This run uses the ASAP7 PDK with modified .lib files. The gates' delay, capacitance and power values were changed, so the results differ from those of the original ASAP7. The other PDK files (.lef, .gds, wire RC) are unchanged.

File: src/rtl/alu_pkg.sv
// Shared opcode indices, FSM state and shift-op encodings for alu_seq.
// ALU_ROTATE_EN widens the opcode to 11 bits (ROL/ROR).
package alu_pkg;

`ifdef ALU_ROTATE_EN
    localparam int CODE_W = 11;
`else
    localparam int CODE_W = 9;
`endif

    localparam int OP_ADD = 0;
    localparam int OP_SUB = 1;
    localparam int OP_OR  = 2;
    localparam int OP_AND = 3;
    localparam int OP_NOT = 4;
    localparam int OP_SRL = 5;
    localparam int OP_SLL = 6;
    localparam int OP_SRA = 7;
    localparam int OP_ADC = 8;
    localparam int OP_ROL = 9;
    localparam int OP_ROR = 10;

    typedef enum logic [1:0] {IDLE, SHIFT, HOLD} state_t;

    typedef enum logic [2:0] {SH_SRL, SH_SLL, SH_SRA, SH_ROL, SH_ROR} sh_op_t;

endpackage

File: src/rtl/alu_shift_unit.sv
// Iterative one-bit-per-cycle shifter: working register plus down-counter.
// Rotate steps are only built when ALU_ROTATE_EN is defined.
module alu_shift_unit
    import alu_pkg::*;
#(
    parameter int WIDTH = 16,
    parameter int CNT_W = 5
) (
    input  logic             clk_i,
    input  logic             rst_i,
    input  logic             start_i,
    input  sh_op_t           op_i,
    input  logic [CNT_W-1:0] n_i,
    input  logic [WIDTH-1:0] data_i,
    output logic             done_o,
    output logic [WIDTH-1:0] res_o,
    output logic             cout_o
);

    logic [WIDTH-1:0] w_q, w_d;
    logic [CNT_W-1:0] cnt_q;
    sh_op_t           op_q;
    logic             c_d;

    always_comb begin
        w_d = w_q;
        c_d = 1'b0;
        case (op_q)
            SH_SRL: begin w_d = {1'b0, w_q[WIDTH-1:1]};        c_d = w_q[0];       end
            SH_SLL: begin w_d = {w_q[WIDTH-2:0], 1'b0};        c_d = w_q[WIDTH-1]; end
            SH_SRA: begin w_d = {w_q[WIDTH-1], w_q[WIDTH-1:1]}; c_d = w_q[0];       end
`ifdef ALU_ROTATE_EN
            SH_ROL: begin w_d = {w_q[WIDTH-2:0], w_q[WIDTH-1]}; c_d = w_q[WIDTH-1]; end
            SH_ROR: begin w_d = {w_q[0], w_q[WIDTH-1:1]};       c_d = w_q[0];       end
`endif
            default: ;
        endcase
    end

    always_ff @(posedge clk_i or posedge rst_i) begin
        if (rst_i) begin
            w_q   <= '0;
            cnt_q <= '0;
            op_q  <= SH_SRL;
        end else if (start_i) begin
            w_q   <= data_i;
            cnt_q <= n_i;
            op_q  <= op_i;
        end else if (cnt_q != '0) begin
            w_q   <= w_d;
            cnt_q <= cnt_q - CNT_W'(1);
        end
    end

    // The final step's value is handed out combinationally so the owner
    // commits it on the same edge the last bit moves.
    assign done_o = (cnt_q == CNT_W'(1));
    assign res_o  = w_d;
    assign cout_o = c_d;

endmodule

File: src/rtl/alu_seq.sv
// Handshaked ALU with registered flags and iterative shifts.
// Define ALU_ROTATE_EN to add ROL/ROR (11-bit code).
module alu_seq
    import alu_pkg::*;
#(
    parameter int WIDTH = 16,
    parameter int SHW   = $clog2(WIDTH) + 1
) (
    input  logic              CLK,
    input  logic              RST,
    input  logic [WIDTH-1:0]  imData,
    input  logic [WIDTH-1:0]  data,
    input  logic [CODE_W-1:0] code,
    input  logic              in_valid,
    output logic              in_ready,
    output logic [WIDTH-1:0]  out,
    output logic              carry,
    output logic              zero,
    output logic              neg,
    output logic              ovf,
    output logic              out_valid,
    input  logic              out_ready
);

    localparam int CNT_W = $clog2(WIDTH + 1);

    state_t           state_q;
    logic [WIDTH-1:0] out_q;
    logic             carry_q, zero_q, neg_q, ovf_q;

    logic [CODE_W-1:0] sel;
    logic [SHW-1:0]    n_raw;
    logic [CNT_W-1:0]  n_clamp, sh_n;
    logic [WIDTH-1:0]  b_x, res_d;
    logic [WIDTH:0]    sum;
    logic              cin, c_d, v_d, is_sh, start_sh;
    sh_op_t            sh_op;
    logic              sh_done, sh_cout;
    logic [WIDTH-1:0]  sh_res;

    always_comb begin
        sel     = code & (~code + CODE_W'(1));
        n_raw   = imData[SHW-1:0];
        n_clamp = (n_raw > SHW'(WIDTH)) ? CNT_W'(WIDTH) : CNT_W'(n_raw);
        b_x     = sel[OP_SUB] ? ~data : data;
        cin     = sel[OP_SUB] | (sel[OP_ADC] & carry_q);
        sum     = {1'b0, imData} + {1'b0, b_x} + {{WIDTH{1'b0}}, cin};

        // Defaults cover MOV and any zero-length shift: pass data, keep carry.
        res_d = data;
        c_d   = carry_q;
        v_d   = 1'b0;
        is_sh = 1'b0;
        sh_op = SH_SRL;
        sh_n  = n_clamp;
        if (sel[OP_ADD] | sel[OP_SUB] | sel[OP_ADC]) begin
            res_d = sum[WIDTH-1:0];
            c_d   = sum[WIDTH];
            v_d   = (imData[WIDTH-1] == b_x[WIDTH-1]) && (sum[WIDTH-1] != imData[WIDTH-1]);
        end else if (sel[OP_OR]) begin
            res_d = imData | data;
        end else if (sel[OP_AND]) begin
            res_d = imData & data;
        end else if (sel[OP_NOT]) begin
            res_d = ~data;
        end else if (sel[OP_SRL]) begin
            is_sh = 1'b1;
            sh_op = SH_SRL;
        end else if (sel[OP_SLL]) begin
            is_sh = 1'b1;
            sh_op = SH_SLL;
        end else if (sel[OP_SRA]) begin
            is_sh = 1'b1;
            sh_op = SH_SRA;
        end
`ifdef ALU_ROTATE_EN
        else if (sel[OP_ROL] | sel[OP_ROR]) begin
            is_sh = 1'b1;
            sh_op = sel[OP_ROL] ? SH_ROL : SH_ROR;
            sh_n  = CNT_W'(n_raw % SHW'(WIDTH));
        end
`endif
    end

    assign start_sh = (state_q == IDLE) & in_valid & is_sh & (sh_n != '0);

    alu_shift_unit #(.WIDTH(WIDTH), .CNT_W(CNT_W)) u_shift (
        .clk_i  (CLK),
        .rst_i  (RST),
        .start_i(start_sh),
        .op_i   (sh_op),
        .n_i    (sh_n),
        .data_i (data),
        .done_o (sh_done),
        .res_o  (sh_res),
        .cout_o (sh_cout)
    );

    always_ff @(posedge CLK or posedge RST) begin
        if (RST) begin
            state_q <= IDLE;
            out_q   <= '0;
            carry_q <= 1'b0;
            zero_q  <= 1'b0;
            neg_q   <= 1'b0;
            ovf_q   <= 1'b0;
        end else begin
            case (state_q)
                IDLE: if (in_valid) begin
                    if (is_sh && sh_n != '0) begin
                        state_q <= SHIFT;
                    end else begin
                        out_q   <= res_d;
                        carry_q <= c_d;
                        ovf_q   <= v_d;
                        zero_q  <= (res_d == '0);
                        neg_q   <= res_d[WIDTH-1];
                        state_q <= HOLD;
                    end
                end
                SHIFT: if (sh_done) begin
                    out_q   <= sh_res;
                    carry_q <= sh_cout;
                    ovf_q   <= 1'b0;
                    zero_q  <= (sh_res == '0);
                    neg_q   <= sh_res[WIDTH-1];
                    state_q <= HOLD;
                end
                HOLD: if (out_ready) state_q <= IDLE;
                default: state_q <= IDLE;
            endcase
        end
    end

    assign in_ready  = (state_q == IDLE);
    assign out_valid = (state_q == HOLD);
    assign out       = out_q;
    assign carry     = carry_q;
    assign zero      = zero_q;
    assign neg       = neg_q;
    assign ovf       = ovf_q;

endmodule

File: config.mk
export PLATFORM = asap7
export DESIGN_NAME = alu_seq
export DESIGN_NICKNAME = d
export VERILOG_FILES = /design/src/rtl/alu_pkg.sv /design/src/rtl/alu_shift_unit.sv /design/src/rtl/alu_seq.sv
export SDC_FILE = /design/constraint.sdc
export NUM_CORES = 1
export LEC_CHECK = 0
export BC_NLDM_LIB_FILES = /design/modified/asap7sc7p5t_AO_RVT_FF_nldm_211120.lib /design/modified/asap7sc7p5t_INVBUF_RVT_FF_nldm_220122.lib /design/modified/asap7sc7p5t_OA_RVT_FF_nldm_211120.lib /design/modified/asap7sc7p5t_SIMPLE_RVT_FF_nldm_211120.lib /design/modified/asap7sc7p5t_SEQ_RVT_FF_nldm_220123.lib
export BUFFER_PORTS_ARGS = -buffer_cell BUFx3_ASAP7_75t_R
export CAP_MARGIN = 20
export CORE_ASPECT_RATIO = 1.75
export CORE_MARGIN = 1
export CORE_UTILIZATION = 40
export CORNER = BC
export DETAILED_ROUTE_END_ITERATION = 7
export SLEW_MARGIN = 20
export SYNTH_ARGS = -nofsm -noshare
export SYNTH_HDL_FRONTEND = slang
export SYNTH_SLANG_ARGS = --single-unit
File: constraint.sdc
# times in ps, capacitances in fF
create_clock -name CLK -period 820 [get_ports CLK]
set_input_delay 164 -clock CLK [delete_from_list [all_inputs] [get_ports CLK]]
set_output_delay 164 -clock CLK [all_outputs]
set_load 2 [all_outputs]
File: asap7_excerpts/config.mk
# From asap7/config.mk (excerpt)
# A value set with ?= is a default, which the design's own settings replace.
export DONT_USE_CELLS          = *x1p*_ASAP7* *xp*_ASAP7*
export DONT_USE_CELLS          += SDF* ICG*
export IO_PLACER_H             ?= M4
export IO_PLACER_V             ?= M5
export PLACE_DENSITY ?= 0.60
export MIN_ROUTING_LAYER       ?= M2
export MIN_CLK_ROUTING_LAYER   ?= M4
export MAX_ROUTING_LAYER       ?= M7
File: asap7_excerpts/tech.lef
# From asap7/lef/asap7_tech_1x_201209.lef (excerpt)
LAYER M2
  TYPE ROUTING ;
  DIRECTION HORIZONTAL ;
  WIDTH 0.018 ;
  PITCH 0.045 0.036 ;
END M2
LAYER M3
  TYPE ROUTING ;
  DIRECTION VERTICAL ;
  PITCH 0.036 ;
  WIDTH 0.018 ;
END M3
LAYER M4
  TYPE ROUTING ;
  DIRECTION HORIZONTAL ;
  PITCH 0.048 ;
  WIDTH 0.024 ;
END M4
LAYER M5
  TYPE ROUTING ;
  DIRECTION VERTICAL ;
  PITCH 0.048 ;
  WIDTH 0.024 ;
END M5
LAYER M6
  TYPE ROUTING ;
  DIRECTION HORIZONTAL ;
  PITCH 0.064 ;
  WIDTH 0.032 ;
END M6
LAYER M7
  TYPE ROUTING ;
  DIRECTION VERTICAL ;
  PITCH 0.064 ;
  WIDTH 0.032 ;
  TYPE ROUTING ;
  DIRECTION VERTICAL ;
END M7
# From asap7/lef/asap7sc7p5t_28_R_1x_220121a.lef (excerpt)
SITE asap7sc7p5t
  CLASS CORE ;
  SIZE 0.054 BY 0.270 ;
END asap7sc7p5t
File: asap7_excerpts/setRC.tcl
# From asap7/setRC.tcl (excerpt)
# kohm/um and fF/um, for estimates until the routed wires are extracted.
set_layer_rc -layer M2 -resistance 4.62311E-02 -capacitance 1.84542E-01
set_layer_rc -layer M3 -resistance 3.63251E-02 -capacitance 1.53955E-01
set_layer_rc -layer M4 -resistance 2.03083E-02 -capacitance 1.89434E-01
set_layer_rc -layer M5 -resistance 1.93005E-02 -capacitance 1.71593E-01
set_layer_rc -layer M6 -resistance 1.18619E-02 -capacitance 1.76146E-01
set_layer_rc -layer M7 -resistance 1.25311E-02 -capacitance 1.47030E-01
set_wire_rc -signal -resistance 3.23151E-02 -capacitance 1.73323E-01
set_wire_rc -clock -resistance 5.13971E-02 -capacitance 1.44549E-01
File: asap7_excerpts/modified/cells.lib
/* modified .lib (not the original values) */
/* An excerpt, not the whole library; the values are the modified ones that the flow read. Cells:
   for some kinds of gate, the type with the most instances after synthesis (run 1). Some cells of
   the worst setup path after layout (run 1) are included. Some of that path's arcs have their delay
   table, with only the index points near the path's slews and loads. Of an arc's conditions, only
   those that set its delay on the path are kept. The other tables are samples, cut to their first
   index points. Units and nominal conditions, the same in each file, are given once. Everything
   else is left out. */
/* /design/modified/asap7sc7p5t_AO_RVT_FF_nldm_211120.lib (modified) */
library (asap7sc7p5t_AO_RVT_FF_nldm_211120) {
  delay_model : table_lookup;
  capacitive_load_unit (1,ff);
  leakage_power_unit : "1pW";
  time_unit : "1ps";
  voltage_unit : "1V";
  nom_voltage : 0.77;
  lu_table_template (delay_template_7x7_x1) {
    variable_1 : input_net_transition;
    variable_2 : total_output_net_capacitance;
  }
  power_lut_template (power_template_7x7_x1) {
    variable_1 : input_transition_time;
    variable_2 : total_output_net_capacitance;
  }
  cell (AO21x1_ASAP7_75t_R) {
    area : 0.08748;
    leakage_power () {
      value : 34.4463;
    }
    pin (Y) {
      direction : output;
      function : "(A1 * A2) + (B)";
      internal_power () {
        related_pin : "B";
        when : "(!A1 * !A2)";
        rise_power (power_template_7x7_x1) {
          index_1 ("5, 10, 20");
          index_2 ("0.72, 1.44");
          values ( \
            "0.11958, 0.125206", \
            "0.113839, 0.118468", \
            "0.110477, 0.114673" \
          );
        }
      }
    }
    pin (A1) {
      direction : input;
      capacitance : 0.694409;
    }
    pin (A2) {
      direction : input;
      capacitance : 0.710274;
    }
    pin (B) {
      direction : input;
      capacitance : 0.710599;
    }
  }
  cell (AO31x2_ASAP7_75t_R) {
    area : 0.23328;
    pin (Y) {
      direction : output;
      function : "(A1 * A2 * A3) + (B)";
      timing () {
        related_pin : "A2";
        timing_sense : positive_unate;
        timing_type : combinational;
        cell_rise (delay_template_7x7_x1) {
          index_1 ("20, 40");
          index_2 ("1.44, 2.88");
          values ( \
            "30.5993, 34.8436", \
            "35.1652, 39.4318" \
          );
        }
      }
    }
    pin (A1) {
      direction : input;
      capacitance : 1.385;
    }
    pin (A2) {
      direction : input;
      capacitance : 1.29659;
    }
    pin (A3) {
      direction : input;
      capacitance : 1.28531;
    }
    pin (B) {
      direction : input;
      capacitance : 1.11549;
    }
  }
}
/* /design/modified/asap7sc7p5t_INVBUF_RVT_FF_nldm_220122.lib (modified) */
library (asap7sc7p5t_INVBUF_RVT_FF_nldm_211120) {
  lu_table_template (delay_template_7x7_x1) {
    variable_1 : input_net_transition;
    variable_2 : total_output_net_capacitance;
  }
  cell (BUFx2_ASAP7_75t_R) {
    area : 0.0729;
    leakage_power () {
      value : 38.2706;
    }
    pin (Y) {
      direction : output;
      function : "A";
    }
    pin (A) {
      direction : input;
      capacitance : 0.68668;
    }
  }
  cell (BUFx3_ASAP7_75t_R) {
    area : 0.08748;
    pin (Y) {
      direction : output;
      function : "A";
      timing () {
        related_pin : "A";
        timing_sense : positive_unate;
        timing_type : combinational;
        cell_fall (delay_template_7x7_x1) {
          index_1 ("5, 10, 20");
          index_2 ("1.44, 2.88, 5.76, 11.52, 23.04");
          values ( \
            "13.8798, 15.7157, 18.8124, 24.2818, 34.6286", \
            "15.7197, 17.5569, 20.6459, 26.1174, 36.4799", \
            "19.2358, 21.0687, 24.1634, 29.6496, 40.0037" \
          );
        }
      }
    }
    pin (A) {
      direction : input;
      capacitance : 0.82528;
    }
  }
  cell (INVx1_ASAP7_75t_R) {
    area : 0.04374;
    leakage_power () {
      value : 23.4837;
    }
    pin (Y) {
      direction : output;
      function : "!A";
      timing () {
        related_pin : "A";
        timing_sense : negative_unate;
        timing_type : combinational;
        cell_rise (delay_template_7x7_x1) {
          index_1 ("10, 20, 40");
          index_2 ("1.44, 2.88");
          values ( \
            "13.685, 19.6376", \
            "18.0252, 25.0759", \
            "24.0025, 33.4475" \
          );
        }
      }
    }
    pin (A) {
      direction : input;
      capacitance : 0.970877;
    }
  }
}
/* /design/modified/asap7sc7p5t_OA_RVT_FF_nldm_211120.lib (modified) */
library (asap7sc7p5t_OA_RVT_FF_nldm_211120) {
  lu_table_template (delay_template_7x7_x1) {
    variable_1 : input_net_transition;
    variable_2 : total_output_net_capacitance;
  }
  power_lut_template (power_template_7x7_x1) {
    variable_1 : input_transition_time;
    variable_2 : total_output_net_capacitance;
  }
  cell (OA211x2_ASAP7_75t_R) {
    area : 0.11664;
    leakage_power () {
      value : 65.922;
    }
    pin (Y) {
      direction : output;
      function : "(A1 * B * C) + (A2 * B * C)";
      internal_power () {
        related_pin : "C";
        when : "(!A1 * A2 * B)";
        rise_power (power_template_7x7_x1) {
          index_1 ("5, 10");
          index_2 ("1.44, 2.88, 5.76");
          values ( \
            "0.261221, 0.26805, 0.27856", \
            "0.258798, 0.265396, 0.275997" \
          );
        }
      }
    }
    pin (A1) {
      direction : input;
      capacitance : 0.573636;
    }
    pin (A2) {
      direction : input;
      capacitance : 0.604644;
    }
    pin (B) {
      direction : input;
      capacitance : 0.463238;
    }
    pin (C) {
      direction : input;
      capacitance : 0.474097;
    }
  }
  cell (OAI21x1_ASAP7_75t_R) {
    area : 0.11664;
    pin (Y) {
      direction : output;
      function : "(!A1 * !A2) + (!B)";
      timing () {
        related_pin : "A2";
        timing_sense : negative_unate;
        timing_type : combinational;
        cell_fall (delay_template_7x7_x1) {
          index_1 ("40, 80");
          index_2 ("0.72, 1.44, 2.88");
          values ( \
            "14.5408, 17.7004, 23.1355", \
            "17.5607, 21.6187, 28.5385" \
          );
        }
      }
    }
    pin (A1) {
      direction : input;
      capacitance : 1.31356;
    }
    pin (A2) {
      direction : input;
      capacitance : 1.14366;
    }
    pin (B) {
      direction : input;
      capacitance : 1.46162;
    }
  }
}
/* /design/modified/asap7sc7p5t_SIMPLE_RVT_FF_nldm_211120.lib (modified) */
library (asap7sc7p5t_SIMPLE_RVT_FF_nldm_250407) {
  lu_table_template (delay_template_7x7) {
    variable_1 : input_net_transition;
    variable_2 : total_output_net_capacitance;
  }
  cell (AND2x2_ASAP7_75t_R) {
    area : 0.08748;
    cell_leakage_power : 67.6282;
    leakage_power () {
      value : 67.6282;
    }
    pin (Y) {
      direction : output;
      function : "(A * B)";
      timing () {
        related_pin : "B";
        timing_sense : positive_unate;
        timing_type : combinational;
        cell_rise (delay_template_7x7) {
          index_1 ("10, 20, 40");
          index_2 ("2.88, 5.76");
          values ( \
            "35.7202, 44.08", \
            "40.8643, 49.2636", \
            "47.7669, 56.2639" \
          );
        }
      }
    }
    pin (A) {
      direction : input;
      capacitance : 0.820014;
    }
    pin (B) {
      direction : input;
      capacitance : 0.836666;
    }
  }
  cell (FAx1_ASAP7_75t_R) {
    area : 0.20412;
    cell_leakage_power : 61.0806;
    leakage_power () {
      value : 61.0806;
    }
    pin (CON) {
      direction : output;
      function : "(!A * !B) + (!A * !CI) + (!B * !CI)";
      timing () {
        related_pin : "A";
        timing_sense : negative_unate;
        timing_type : combinational;
        when : "(!B * CI)";
        cell_fall (delay_template_7x7) {
          index_1 ("20, 40, 80, 160");
          index_2 ("1.44, 2.88");
          values ( \
            "17.4043, 23.3177", \
            "20.5431, 27.0434", \
            "25.0048, 32.6845", \
            "30.6385, 40.4044" \
          );
        }
      }
    }
    pin (SN) {
      direction : output;
      function : "(A * B * !CI) + (A * !B * CI) + (!A * B * CI) + (!A * !B * !CI)";
    }
    pin (A) {
      direction : input;
      capacitance : 2.24761;
    }
    pin (B) {
      direction : input;
      capacitance : 2.46618;
    }
    pin (CI) {
      direction : input;
      capacitance : 1.81642;
    }
  }
  cell (NAND2x1_ASAP7_75t_R) {
    area : 0.08748;
    cell_leakage_power : 37.2416;
    leakage_power () {
      value : 37.2416;
    }
    pin (Y) {
      direction : output;
      function : "(!A) + (!B)";
      timing () {
        related_pin : "A";
        timing_sense : negative_unate;
        timing_type : combinational;
        cell_rise (delay_template_7x7) {
          index_1 ("5, 10, 20");
          index_2 ("0.72, 1.44, 2.88");
          values ( \
            "9.53858, 12.0014, 16.7886", \
            "11.5546, 14.0321, 18.852", \
            "15.122, 18.0698, 23.0797" \
          );
        }
      }
    }
    pin (A) {
      direction : input;
      capacitance : 1.15451;
    }
    pin (B) {
      direction : input;
      capacitance : 1.15619;
    }
  }
  cell (NOR2x1_ASAP7_75t_R) {
    area : 0.08748;
    cell_leakage_power : 19.7253;
    leakage_power () {
      value : 19.7253;
    }
    pin (Y) {
      direction : output;
      function : "(!A * !B)";
    }
    pin (A) {
      direction : input;
      capacitance : 1.37269;
    }
    pin (B) {
      direction : input;
      capacitance : 1.39128;
    }
  }
  cell (NOR3x1_ASAP7_75t_R) {
    area : 0.16038;
    pin (Y) {
      direction : output;
      function : "(!A * !B * !C)";
      timing () {
        related_pin : "A";
        timing_sense : negative_unate;
        timing_type : combinational;
        cell_rise (delay_template_7x7) {
          index_1 ("20, 40, 80");
          index_2 ("0.72, 1.44");
          values ( \
            "17.8766, 22.9032", \
            "22.0092, 28.4685", \
            "27.2008, 35.4947" \
          );
        }
      }
    }
    pin (A) {
      direction : input;
      capacitance : 1.80839;
    }
    pin (B) {
      direction : input;
      capacitance : 1.75958;
    }
    pin (C) {
      direction : input;
      capacitance : 1.71007;
    }
  }
  cell (OR3x1_ASAP7_75t_R) {
    area : 0.08748;
    cell_leakage_power : 50.9647;
    leakage_power () {
      value : 50.9647;
    }
    pin (Y) {
      direction : output;
      function : "(A) + (B) + (C)";
      timing () {
        related_pin : "A";
        timing_sense : positive_unate;
        timing_type : combinational;
        cell_rise (delay_template_7x7) {
          index_1 ("5, 10");
          index_2 ("0.72, 1.44");
          values ( \
            "15.4776, 18.7025", \
            "17.6579, 20.8869" \
          );
        }
      }
    }
    pin (A) {
      direction : input;
      capacitance : 0.725601;
    }
    pin (B) {
      direction : input;
      capacitance : 0.680638;
    }
    pin (C) {
      direction : input;
      capacitance : 0.717357;
    }
  }
  cell (TIEHIx1_ASAP7_75t_R) {
    area : 0.04374;
    cell_leakage_power : 0.354587;
    leakage_power () {
      value : 0.354587;
    }
    pin (H) {
      direction : output;
      function : "1";
    }
  }
  cell (XNOR2x2_ASAP7_75t_R) {
    area : 0.16038;
    cell_leakage_power : 54.0277;
    leakage_power () {
      value : 54.0277;
    }
    pin (Y) {
      direction : output;
      function : "(A * B) + (!A * !B)";
      timing () {
        related_pin : "B";
        timing_sense : negative_unate;
        timing_type : combinational;
        when : "!A";
        cell_fall (delay_template_7x7) {
          index_1 ("20, 40, 80");
          index_2 ("1.44, 2.88");
          values ( \
            "32.6511, 35.7083", \
            "35.7697, 38.7989", \
            "40.1352, 43.1415" \
          );
        }
      }
    }
    pin (A) {
      direction : input;
      capacitance : 1.41773;
    }
    pin (B) {
      direction : input;
      capacitance : 1.32879;
    }
  }
}
/* /design/modified/asap7sc7p5t_SEQ_RVT_FF_nldm_220123.lib (modified) */
library (asap7sc7p5t_SEQ_RVT_FF_nldm_220123) {
  lu_table_template (delay_template_7x7) {
    variable_1 : input_net_transition;
    variable_2 : total_output_net_capacitance;
  }
  power_lut_template (passive_power_template_7x1) {
    variable_1 : input_transition_time;
  }
  cell (DFFASRHQNx1_ASAP7_75t_R) {
    area : 0.37908;
    leakage_power () {
      value : 112.496;
    }
    pin (QN) {
      direction : output;
      function : "IQN";
      timing () {
        related_pin : "CLK";
        timing_sense : non_unate;
        timing_type : rising_edge;
        cell_rise (delay_template_7x7) {
          index_1 ("5, 10");
          index_2 ("0.72, 1.44");
          values ( \
            "40.2689, 44.1186", \
            "41.9203, 45.7811" \
          );
        }
      }
    }
    pin (CLK) {
      direction : input;
      capacitance : 0.588688;
      internal_power () {
        when : "(!D * !RESETN * !SETN * !QN)";
        rise_power (passive_power_template_7x1) {
          index_1 ("5, 10");
          values ( \
            "0.364605, 0.359329" \
          );
        }
      }
    }
    pin (D) {
      direction : input;
      capacitance : 0.729412;
    }
    pin (RESETN) {
      direction : input;
      capacitance : 0.939404;
    }
    pin (SETN) {
      direction : input;
      capacitance : 1.36242;
    }
    ff (IQN,IQNN) {
      clear : "!SETN";
      clocked_on : "CLK";
      next_state : "!D";
      preset : "!RESETN";
    }
  }
}
The following results are with the modified .lib, not the original.
# Cells and area after synthesis (run 1), for the excerpt's cell types
[synth_cells_by_type]
columns = ["lib_cell", "count", "area_um2"]
rows = [
  ["AO21x1", 85, 7.436],
  ["INVx1", 80, 3.499],
  ["OA211x2", 73, 8.515],
  ["BUFx2", 51, 3.718],
  ["NAND2x1", 47, 4.112],
  ["DFFASRHQNx1", 44, 16.680],
  ["OR3x1", 41, 3.587],
  ["AND2x2", 37, 3.237],
  ["XNOR2x2", 32, 5.132],
  ["NOR2x1", 23, 2.012],
  ["OAI21x1", 19, 2.216],
  ["AO31x2", 5, 1.166],
  ["NOR3x1", 5, 0.802],
  ["BUFx3", 4, 0.350],
  ["FAx1", 2, 0.408],
  ["TIEHIx1", 1, 0.044],
  ["other types (27)", 192, 22.118],
  ["all cells", 741, 85.031],
]

# Slew, load and delay along the final worst setup path (run 1)
# Extracted parasitics: loads include the wires, and delays are computed at the effective capacitance, not at the whole load.
[layout_launch]
path_type = "input to register"
input_arrival_ps = 164.0
[layout_path_arcs]
columns = ["lib_cell", "arc", "edge_in_out", "input_wire_delay_ps", "input_transition_ps", "fanout", "load_cap_fF", "cell_delay_ps", "out_arrival_ps"]
rows = [
  ["BUFx3", "A->Y", "fall->fall", 0.1, 0.2, 2, 1.56, 12.2, 176.3],
  ["BUFx3", "A->Y", "fall->fall", 0.1, 6.8, 21, 20.50, 31.6, 208.0],
  ["INVx2", "A->Y", "fall->rise", 1.3, 45.6, 3, 4.21, 29.0, 238.3],
  ["AND2x2", "B->Y", "rise->rise", 0.2, 37.2, 3, 4.09, 50.2, 288.7],
  ["XNOR2x2", "B->Y", "rise->fall", 0.5, 33.0, 1, 2.00, 35.8, 324.9],
  ["FAx1", "CI->CON", "fall->rise", 0.2, 12.3, 2, 3.37, 29.6, 354.7],
  ["FAx1", "A->CON", "rise->fall", 0.2, 56.6, 2, 1.89, 24.5, 379.5],
  ["INVx1", "A->Y", "fall->rise", 0.1, 33.3, 3, 2.79, 30.0, 409.5],
  ["AND3x1", "A->Y", "rise->rise", 0.3, 38.2, 1, 1.22, 47.8, 457.6],
  ["AO31x2", "B->Y", "rise->rise", 0.1, 24.2, 5, 5.33, 48.2, 505.9],
  ["AO222x2", "A1->Y", "rise->rise", 0.4, 35.4, 2, 1.89, 48.0, 554.3],
  ["AND4x2", "B->Y", "rise->rise", 0.1, 19.4, 5, 5.05, 67.6, 622.0],
  ["OAI21x1", "A2->Y", "rise->fall", 0.6, 46.1, 1, 0.50, 14.0, 636.6],
  ["OA211x2", "B->Y", "fall->fall", 0.0, 17.8, 2, 2.95, 46.5, 683.1],
  ["NOR3x1", "A->Y", "fall->rise", 0.1, 21.5, 1, 0.81, 18.8, 702.0],
  ["AND5x1", "C->Y", "rise->rise", 0.0, 27.0, 1, 1.46, 64.7, 766.7],
  ["AO31x2", "A2->Y", "rise->rise", 0.1, 32.1, 1, 0.76, 31.4, 798.2],
]
[layout_capture]
arrival_time_ps = 798.3
t_required_ps = 859.0
path_slack_ps = 60.7

The following results are with the modified .lib, not the original.
==> flow_summary_export.csv, run 1 <==
group,metric,value,unit
final_layout,drive_above_1_share,38.8,%
floorplanning,placement_rows,71,
logic_synthesis,synth_area,85.0,µm²
setup_path,slowest_delay,68,ps
global_route,globalRouteOverflowTotal,0,
clocking,clkSlewWorstSetupHoldPaths,25,ps
pwr,cellPowerDensity,6480,mW/mm²
hold_path,whs_endpoint,"out[2]$_DFFE_PP0P_",
route,routedWlPerCell,2.43,µm
setup_path,r2r_start,"carry$_DFFE_PP0P_",
pwr,p_total,611,µW
setup_path,cp.depth,17,
clocking,tritoncts,"done",
global_route,grt_pass1_wl,3560,µm
setup_path,timing.critical_path.from_type,"input pin",
setup_path,reg2reg_slack,236,ps
logic_synthesis,seq_area_frac_synth,19.6,%
hold_path,hp-class,"reg2reg",
floorplanning,die_height,21.3,µm
sta,setup_viol,0,
clocking,post-cts-setup-buffers,0,
setup_path,timing.critical_path.fanout_max,21,
setup_path,worst_r2r_path_depth,13,
sta,fin_skew,4.03,ps
floorplanning,boundaryPins,67,
final_layout,layout_common_cells,"85 x AO21x1, 82 x BUFx3, 79 x INVx1, 73 x OA211x2, 47 x NAND2x1",
placed_design,buffer_ports.inserted,66,
clocking,clock_root_buffer,"BUFx4",
global_route,maximum_number_of_pins_on_one_net_before_global_route_repair,45,
setup_path,slowest_cp_cell,"AND4x2",
final_layout,n_antenna_cell,0,
sta,fmax,1.32,GHz
pwr,ir_worst_vdd,0.00284,V
floorplanning,core_area,210,µm²
global_route,grt_util_m4,1.11,%
job,cap_violations,0,
logic_synthesis,synth_flop_cell,"DFFASRHQNx1",
placed_design,dpl.hpwl,1850,µm
logic_synthesis,synth_async_reset_ratio,100,%
final_layout,final.fill_count,1151,
logic_synthesis,postSynthCellCount,741,
final_layout,final_nets,860,
hold_path,min_delay_path_depth,1,
logic_synthesis,synth.lib_cells_used.distinct,43,
clocking,clkSinkCount,44,
setup_path,r2r-end,"zero$_DFFE_PP0P_",
placed_design,globalplace.congestion,0.572,
setup_path,path_buf_inv,4,
clocking,cts_hold_repair.buffers,0,
final_layout,area_growth_syn_to_layout,11.0,%
floorplanning,start_util,40.5,%
sta,grt_setup_unrepaired,"false",
setup_path,setup_crit_end_kind,"flip-flop",
setup_path,timing.critical_path.required,859,ps
hold_path,hp-start,"out[2]$_DFFE_PP0P_",
sta,max-slew-margin-rel,31.5,%
route,vias_per_cell,7.64,
setup_path,crit_arrival,798,ps
status,run_status,"finished, final reports clean",
sta,worstMarginPinSlew,219,ps
route,drt_drc_violations_left,0,
sta,report.final.slew_viol_count,0,
clocking,clock_latency,53,ps
global_route,global_route_track_usage_on_m3,24.4,%
sta,timing.final.hold_violations,0,
clocking,clock_path_buffers,2,
pwr,power.static_leakage,29.8,nW
floorplanning,die-area,277,µm²
route,drt-total-wl,2320,µm
route,antenna_left,0,
global_route,busiest_layer,"M3",
clocking,cts_resized,0,
floorplanning,dieWidth,13.0,µm
logic_synthesis,avgSynthCellArea,0.115,µm²
setup_path,timing_worst_setup_path_type,"in2reg",
logic_synthesis,ys_seq_elements,44,
global_route,m2_usage_grt,20.0,%
setup_path,cell_chain_of_the_critical_path,"BUFx3 -> BUFx3 -> INVx2 -> AND2x2 -> XNOR2x2 -> FAx1 -> FAx1 -> INVx1 -> AND3x1 -> AO31x2 -> AO222x2 -> AND4x2 -> OAI21x1 -> OA211x2 -> NOR3x1 -> AND5x1 -> AO31x2",
final_layout,layout_commonest_cell,"AO21x1",
route,detail_route.iter0.violations,148,
sta,finalCritPeriodShare,92.6,%
clocking,htree_num_levels,2,
sta,hold-worst-slack,46.4,ps
global_route,first_global_vias,6633,
sta,post-route-min-period,759,ps
route,num_vias,7307,
logic_synthesis,yosysWarningCount,1,
global_route,grt.total_usage,10.1,%
setup_path,timing.critical_path.max_delay_family,"simple AND/OR/NAND/NOR gates",
clocking,cts_buffers,5,
route,pre_repair_dr_iteration_count,3,
[sequential cells by signal, summed over array words and instances (netlist names)]
signal,cells
state_q,2
u_shift.cnt_q,5
zero,1
ovf,1
u_shift.w_q,16
carry,1
out,16
u_shift.op_q,2
[worst max-delay path by stage]
stage               startpoint               end  slack [ps]
floorplan              code[0]  zero$_DFFE_PP0P_         -10
global placement       code[0]  zero$_DFFE_PP0P_          17
detailed placement     code[0]  zero$_DFFE_PP0P_          10
CTS                    code[0]  zero$_DFFE_PP0P_          66
global route           code[0]  zero$_DFFE_PP0P_          48
finish                 code[0]  zero$_DFFE_PP0P_          61
[worst register-to-register path: stages, from the launching register on]
cell and delay (ps):
DFFASRHQNx1 58, OA21x2 38, FAx1 32, FAx1 25
INVx1 30, AND3x1 48, AO31x2 48, AO222x2 48
AND4x2 68, OAI21x1 15, OA211x2 47, NOR3x1 19
AND5x1 65, AO31x2 32
[Yosys cell counts, drive strengths merged (21+ instances only)]
library cell / count / area share (%)
OA21: 31 / 3.7
OA211: 73 / 10
NOR2: 23 / 2.4
INV: 83 / 4.3
OR2: 21 / 2.2
DFFASRHQN: 44 / 20
AO21: 85 / 8.7
NAND2: 48 / 5.0
XNOR2: 32 / 6.0
OR3: 41 / 4.2
AND2: 37 / 3.8
AND3: 34 / 3.5
BUF: 60 / 5.6
[layout make-up]
type | count | area, µm² | share of cell area [%]
clock buffer | 6 | 0.685 | 0.726
clock inverter | 2 | 0.160 | 0.170
multi-input combinational | 553 | 59.9 | 63.5
tap | 142 | 4.14 | 4.39
sequential | 44 | 16.7 | 17.7
inverter | 83 | 3.69 | 3.91
timing repair buffer | 82 | 7.17 | 7.60
tie | 44 | 1.92 | 2.04
[metal layers]
metal  wire, µm  up-vias
M1            -     2741
M2          742     4115
M3         1360      400
M4          157       51
M5           61        0
M6            0        0
M7            0        -
[cells by family (layout without fill, tap and decap cells)]
family | count (synthesis) | count (layout) | share of synthesized area (%)
compound gates | 267 | 267 | 35.9
simple gates | 244 | 244 | 26.5
buf+inv | 143 | 173 | 9.89
flops | 44 | 44 | 19.6
xor+xnor | 40 | 40 | 7.54
fa+ha+maj | 2 | 2 | 0.480
other cells | 1 | 44 | 0.0514
[metrics by stage]
stage | setup TNS [ps] | instances | instance area [µm²] | setup WS (ps) | util [%]
after floorplan | -9.95 | 784 | 87.3 | -9.95 | -
after global placement | 0 | 948 | 93.5 | 16.8 | 44.5
after detailed placement | 0 | 948 | 93.5 | 9.78 | 44.5
after CTS | 0 | 956 | 94.3 | 65.6 | 44.9
after global routing | 0 | 956 | 94.3 | 47.6 | 44.9
final | 0 | 956 | 94.3 | 60.7 | 44.9
[report_power, final]
part	total, mW	switching [mW]	internal [mW]	leakage [nW]
registers	0.174	0.0392	0.134	3.06
logic	0.378	0.185	0.194	26.5
clock network	0.0596	0.0344	0.0253	0.317
total	0.611	0.258	0.353	29.8
No activity file was read; power rests on OpenSTA's default activity.
==> run 2: changes to the inputs <==
PLACE_DENSITY = 0.67   (was unset)
The following results are with the modified .lib, not the original.
==> flow_summary_export.csv, run 2 (synthesized netlist as in run 1, its figures left out) <==
group,metric,value,unit
clocking,tritoncts,"done",
route,pre_repair_dr_iteration_count,4,
floorplanning,die-area,277,µm²
sta,grt_setup_unrepaired,"false",
global_route,global_route_track_usage_on_m3,22.6,%
global_route,busiest_layer,"M3",
job,cap_violations,0,
sta,max-slew-margin-rel,31.0,%
setup_path,critPathCapture,"zero$_DFFE_PP0P_",
sta,report.final.slew_viol_count,0,
sta,worstMarginPinSlew,221,ps
route,drt-total-wl,2190,µm
setup_path,slowest_delay,68,ps
route,vias_per_cell,7.46,
setup_path,reg2reg_slack,237,ps
route,routedWlPerCell,2.29,µm
final_layout,fin_util,44.9,%
global_route,globalRouteOverflowTotal,0,
global_route,grt.total_usage,9.60,%
sta,setup_ws,63.2,ps
setup_path,r2r-end,"zero$_DFFE_PP0P_",
route,drt_drc_violations_left,0,
route,num_vias,7144,
final_layout,final.fill_count,1234,
placed_design,dpl.hpwl,1770,µm
sta,finalCritPeriodShare,92.3,%
placed_design,globalplace.congestion,0.557,
floorplanning,die_height,21.3,µm
setup_path,r2r_start,"carry$_DFFE_PP0P_",
final_layout,area_growth_syn_to_layout,10.9,%
final_layout,final_nets,862,
hold_path,hp-class,"reg2reg",
status,run_status,"finished, final reports clean",
setup_path,timing_worst_setup_path_type,"in2reg",
pwr,cellPowerDensity,6340,mW/mm²
global_route,maximum_number_of_pins_on_one_net_before_global_route_repair,45,
setup_path,cell_chain_of_the_critical_path,"BUFx3 -> OR5x1 -> OR3x1 -> OA21x2 -> FAx1 -> FAx1 -> INVx1 -> AND3x1 -> AO31x2 -> AO222x2 -> AND4x2 -> OAI21x1 -> OA211x2 -> NOR3x1 -> AND5x1 -> AO31x2",
setup_path,slowest_cp_cell,"AND4x2",
placed_design,buffer_ports.inserted,66,
floorplanning,placement_rows,71,
sta,fmax,1.32,GHz
setup_path,critPathLaunch,"code[0]",
pwr,ir_worst_vdd,0.00253,V
placed_design,dpl_worst_slack,13.9,ps
clocking,cts_buffers,5,
sta,timing.final.hold_violations,0,
setup_path,worst_r2r_path_depth,13,
sta,fin_skew,3.43,ps
route,detail_route.iter0.violations,218,
final_layout,n_antenna_cell,0,
floorplanning,start_util,40.5,%
global_route,grt_pass1_wl,3430,µm
global_route,grt_util_m4,0.994,%
final_layout,layout_common_cells,"85 x AO21x1, 84 x BUFx3, 79 x INVx1, 73 x OA211x2, 47 x NAND2x1",
global_route,m2_usage_grt,20.0,%
floorplanning,boundaryPins,67,
clocking,cts_resized,0,
floorplanning,core_area,210,µm²
setup_path,timing.critical_path.fanout_max,5,
sta,hold-worst-slack,46.4,ps
clocking,post-cts-setup-buffers,0,
sta,setup_viol,0,
route,antenna_left,0,
clocking,clkSlewWorstSetupHoldPaths,23,ps
clocking,clock_root_buffer,"BUFx4",
global_route,first_global_vias,6495,
clocking,clock_latency,51,ps
floorplanning,dieWidth,13.0,µm
final_layout,drive_above_1_share,38.9,%
clocking,clkSinkCount,44,
pwr,power.static_leakage,29.8,nW
clocking,cts_hold_repair.buffers,0,
final_layout,layout_commonest_cell,"AO21x1",
setup_path,timing.critical_path.required,856,ps
clocking,clock_path_buffers,2,
sta,post-route-min-period,757,ps
clocking,htree_num_levels,2,
setup_path,timing.critical_path.from_type,"input pin",
setup_path,crit_arrival,793,ps
setup_path,setup_crit_end_kind,"flip-flop",
==> run 2: changes by cell type in the layout (fill, tap and decap cells not counted) <==
cell and change:
BUFx3 +2, INVx2 +1, INVx4 -1, BUFx8 -1, INVx3 -1, BUFx2 +1
==> run 2: metal layers <==
metal	vias up	routed length, µm
M1	2744	-
M2	3931	697
M3	425	1250
M4	44	187
M5	0	52
M6	0	0
M7	-	0
==> run 2: how the worst min path moves through the flow <==
stage / from / end / slack (ps) / cells past startpoint
floorplan: out[2]$_DFFE_PP0P_ / out[2]$_DFFE_PP0P_ / 45 / 1
global placement: out[4]$_DFFE_PP0P_ / out[4]$_DFFE_PP0P_ / 46 / 1
detailed placement: out[4]$_DFFE_PP0P_ / out[4]$_DFFE_PP0P_ / 47 / 1
CTS: out[4]$_DFFE_PP0P_ / out[4]$_DFFE_PP0P_ / 47 / 1
global route: out[4]$_DFFE_PP0P_ / out[4]$_DFFE_PP0P_ / 47 / 1
finish: out[4]$_DFFE_PP0P_ / out[4]$_DFFE_PP0P_ / 46 / 1
==> run 2: cell type report <==
cell class              instances  area [µm²]  share of cell area [%]
multi-input cells             553        59.9                    63.5
well taps                     142        4.14                    4.39
inverters                      83        3.69                    3.91
clock inverters                 1      0.0583                  0.0618
tie cells                      44        1.92                    2.04
flip-flops and latches         44        16.7                    17.7
repair buffers                 84        7.35                    7.79
clock buffers                   6       0.583                   0.618
==> run 2: per-stage QoR <==
stage	power (mW)	area, µm²	TNS, ps	instances
3_3_place_gp	0.550	93.7	0	950
4_1_cts	0.598	94.3	0	957
2_1_floorplan	0.489	87.3	-9.95	784
3_5_place_dp	0.551	93.7	0	950
6_report	0.598	94.3	0	957
5_1_grt	0.617	94.3	0	957
==> run 2: power breakdown <==
part | leakage [nW] | internal [mW] | switching, mW
registers | 3.06 | 0.134 | 0.0387
clock network | 0.210 | 0.0196 | 0.0287
logic | 26.5 | 0.194 | 0.183
total | 29.8 | 0.348 | 0.250
==> run 2: critical path: cells and delay by family <==
family	cells	cell delay [ps]
AND/OR/NAND/NOR	6	305
buffers and inverters	2	43
AO/OA/AOI/OAI	6	221
adder cells (fa/ha/maj)	2	57
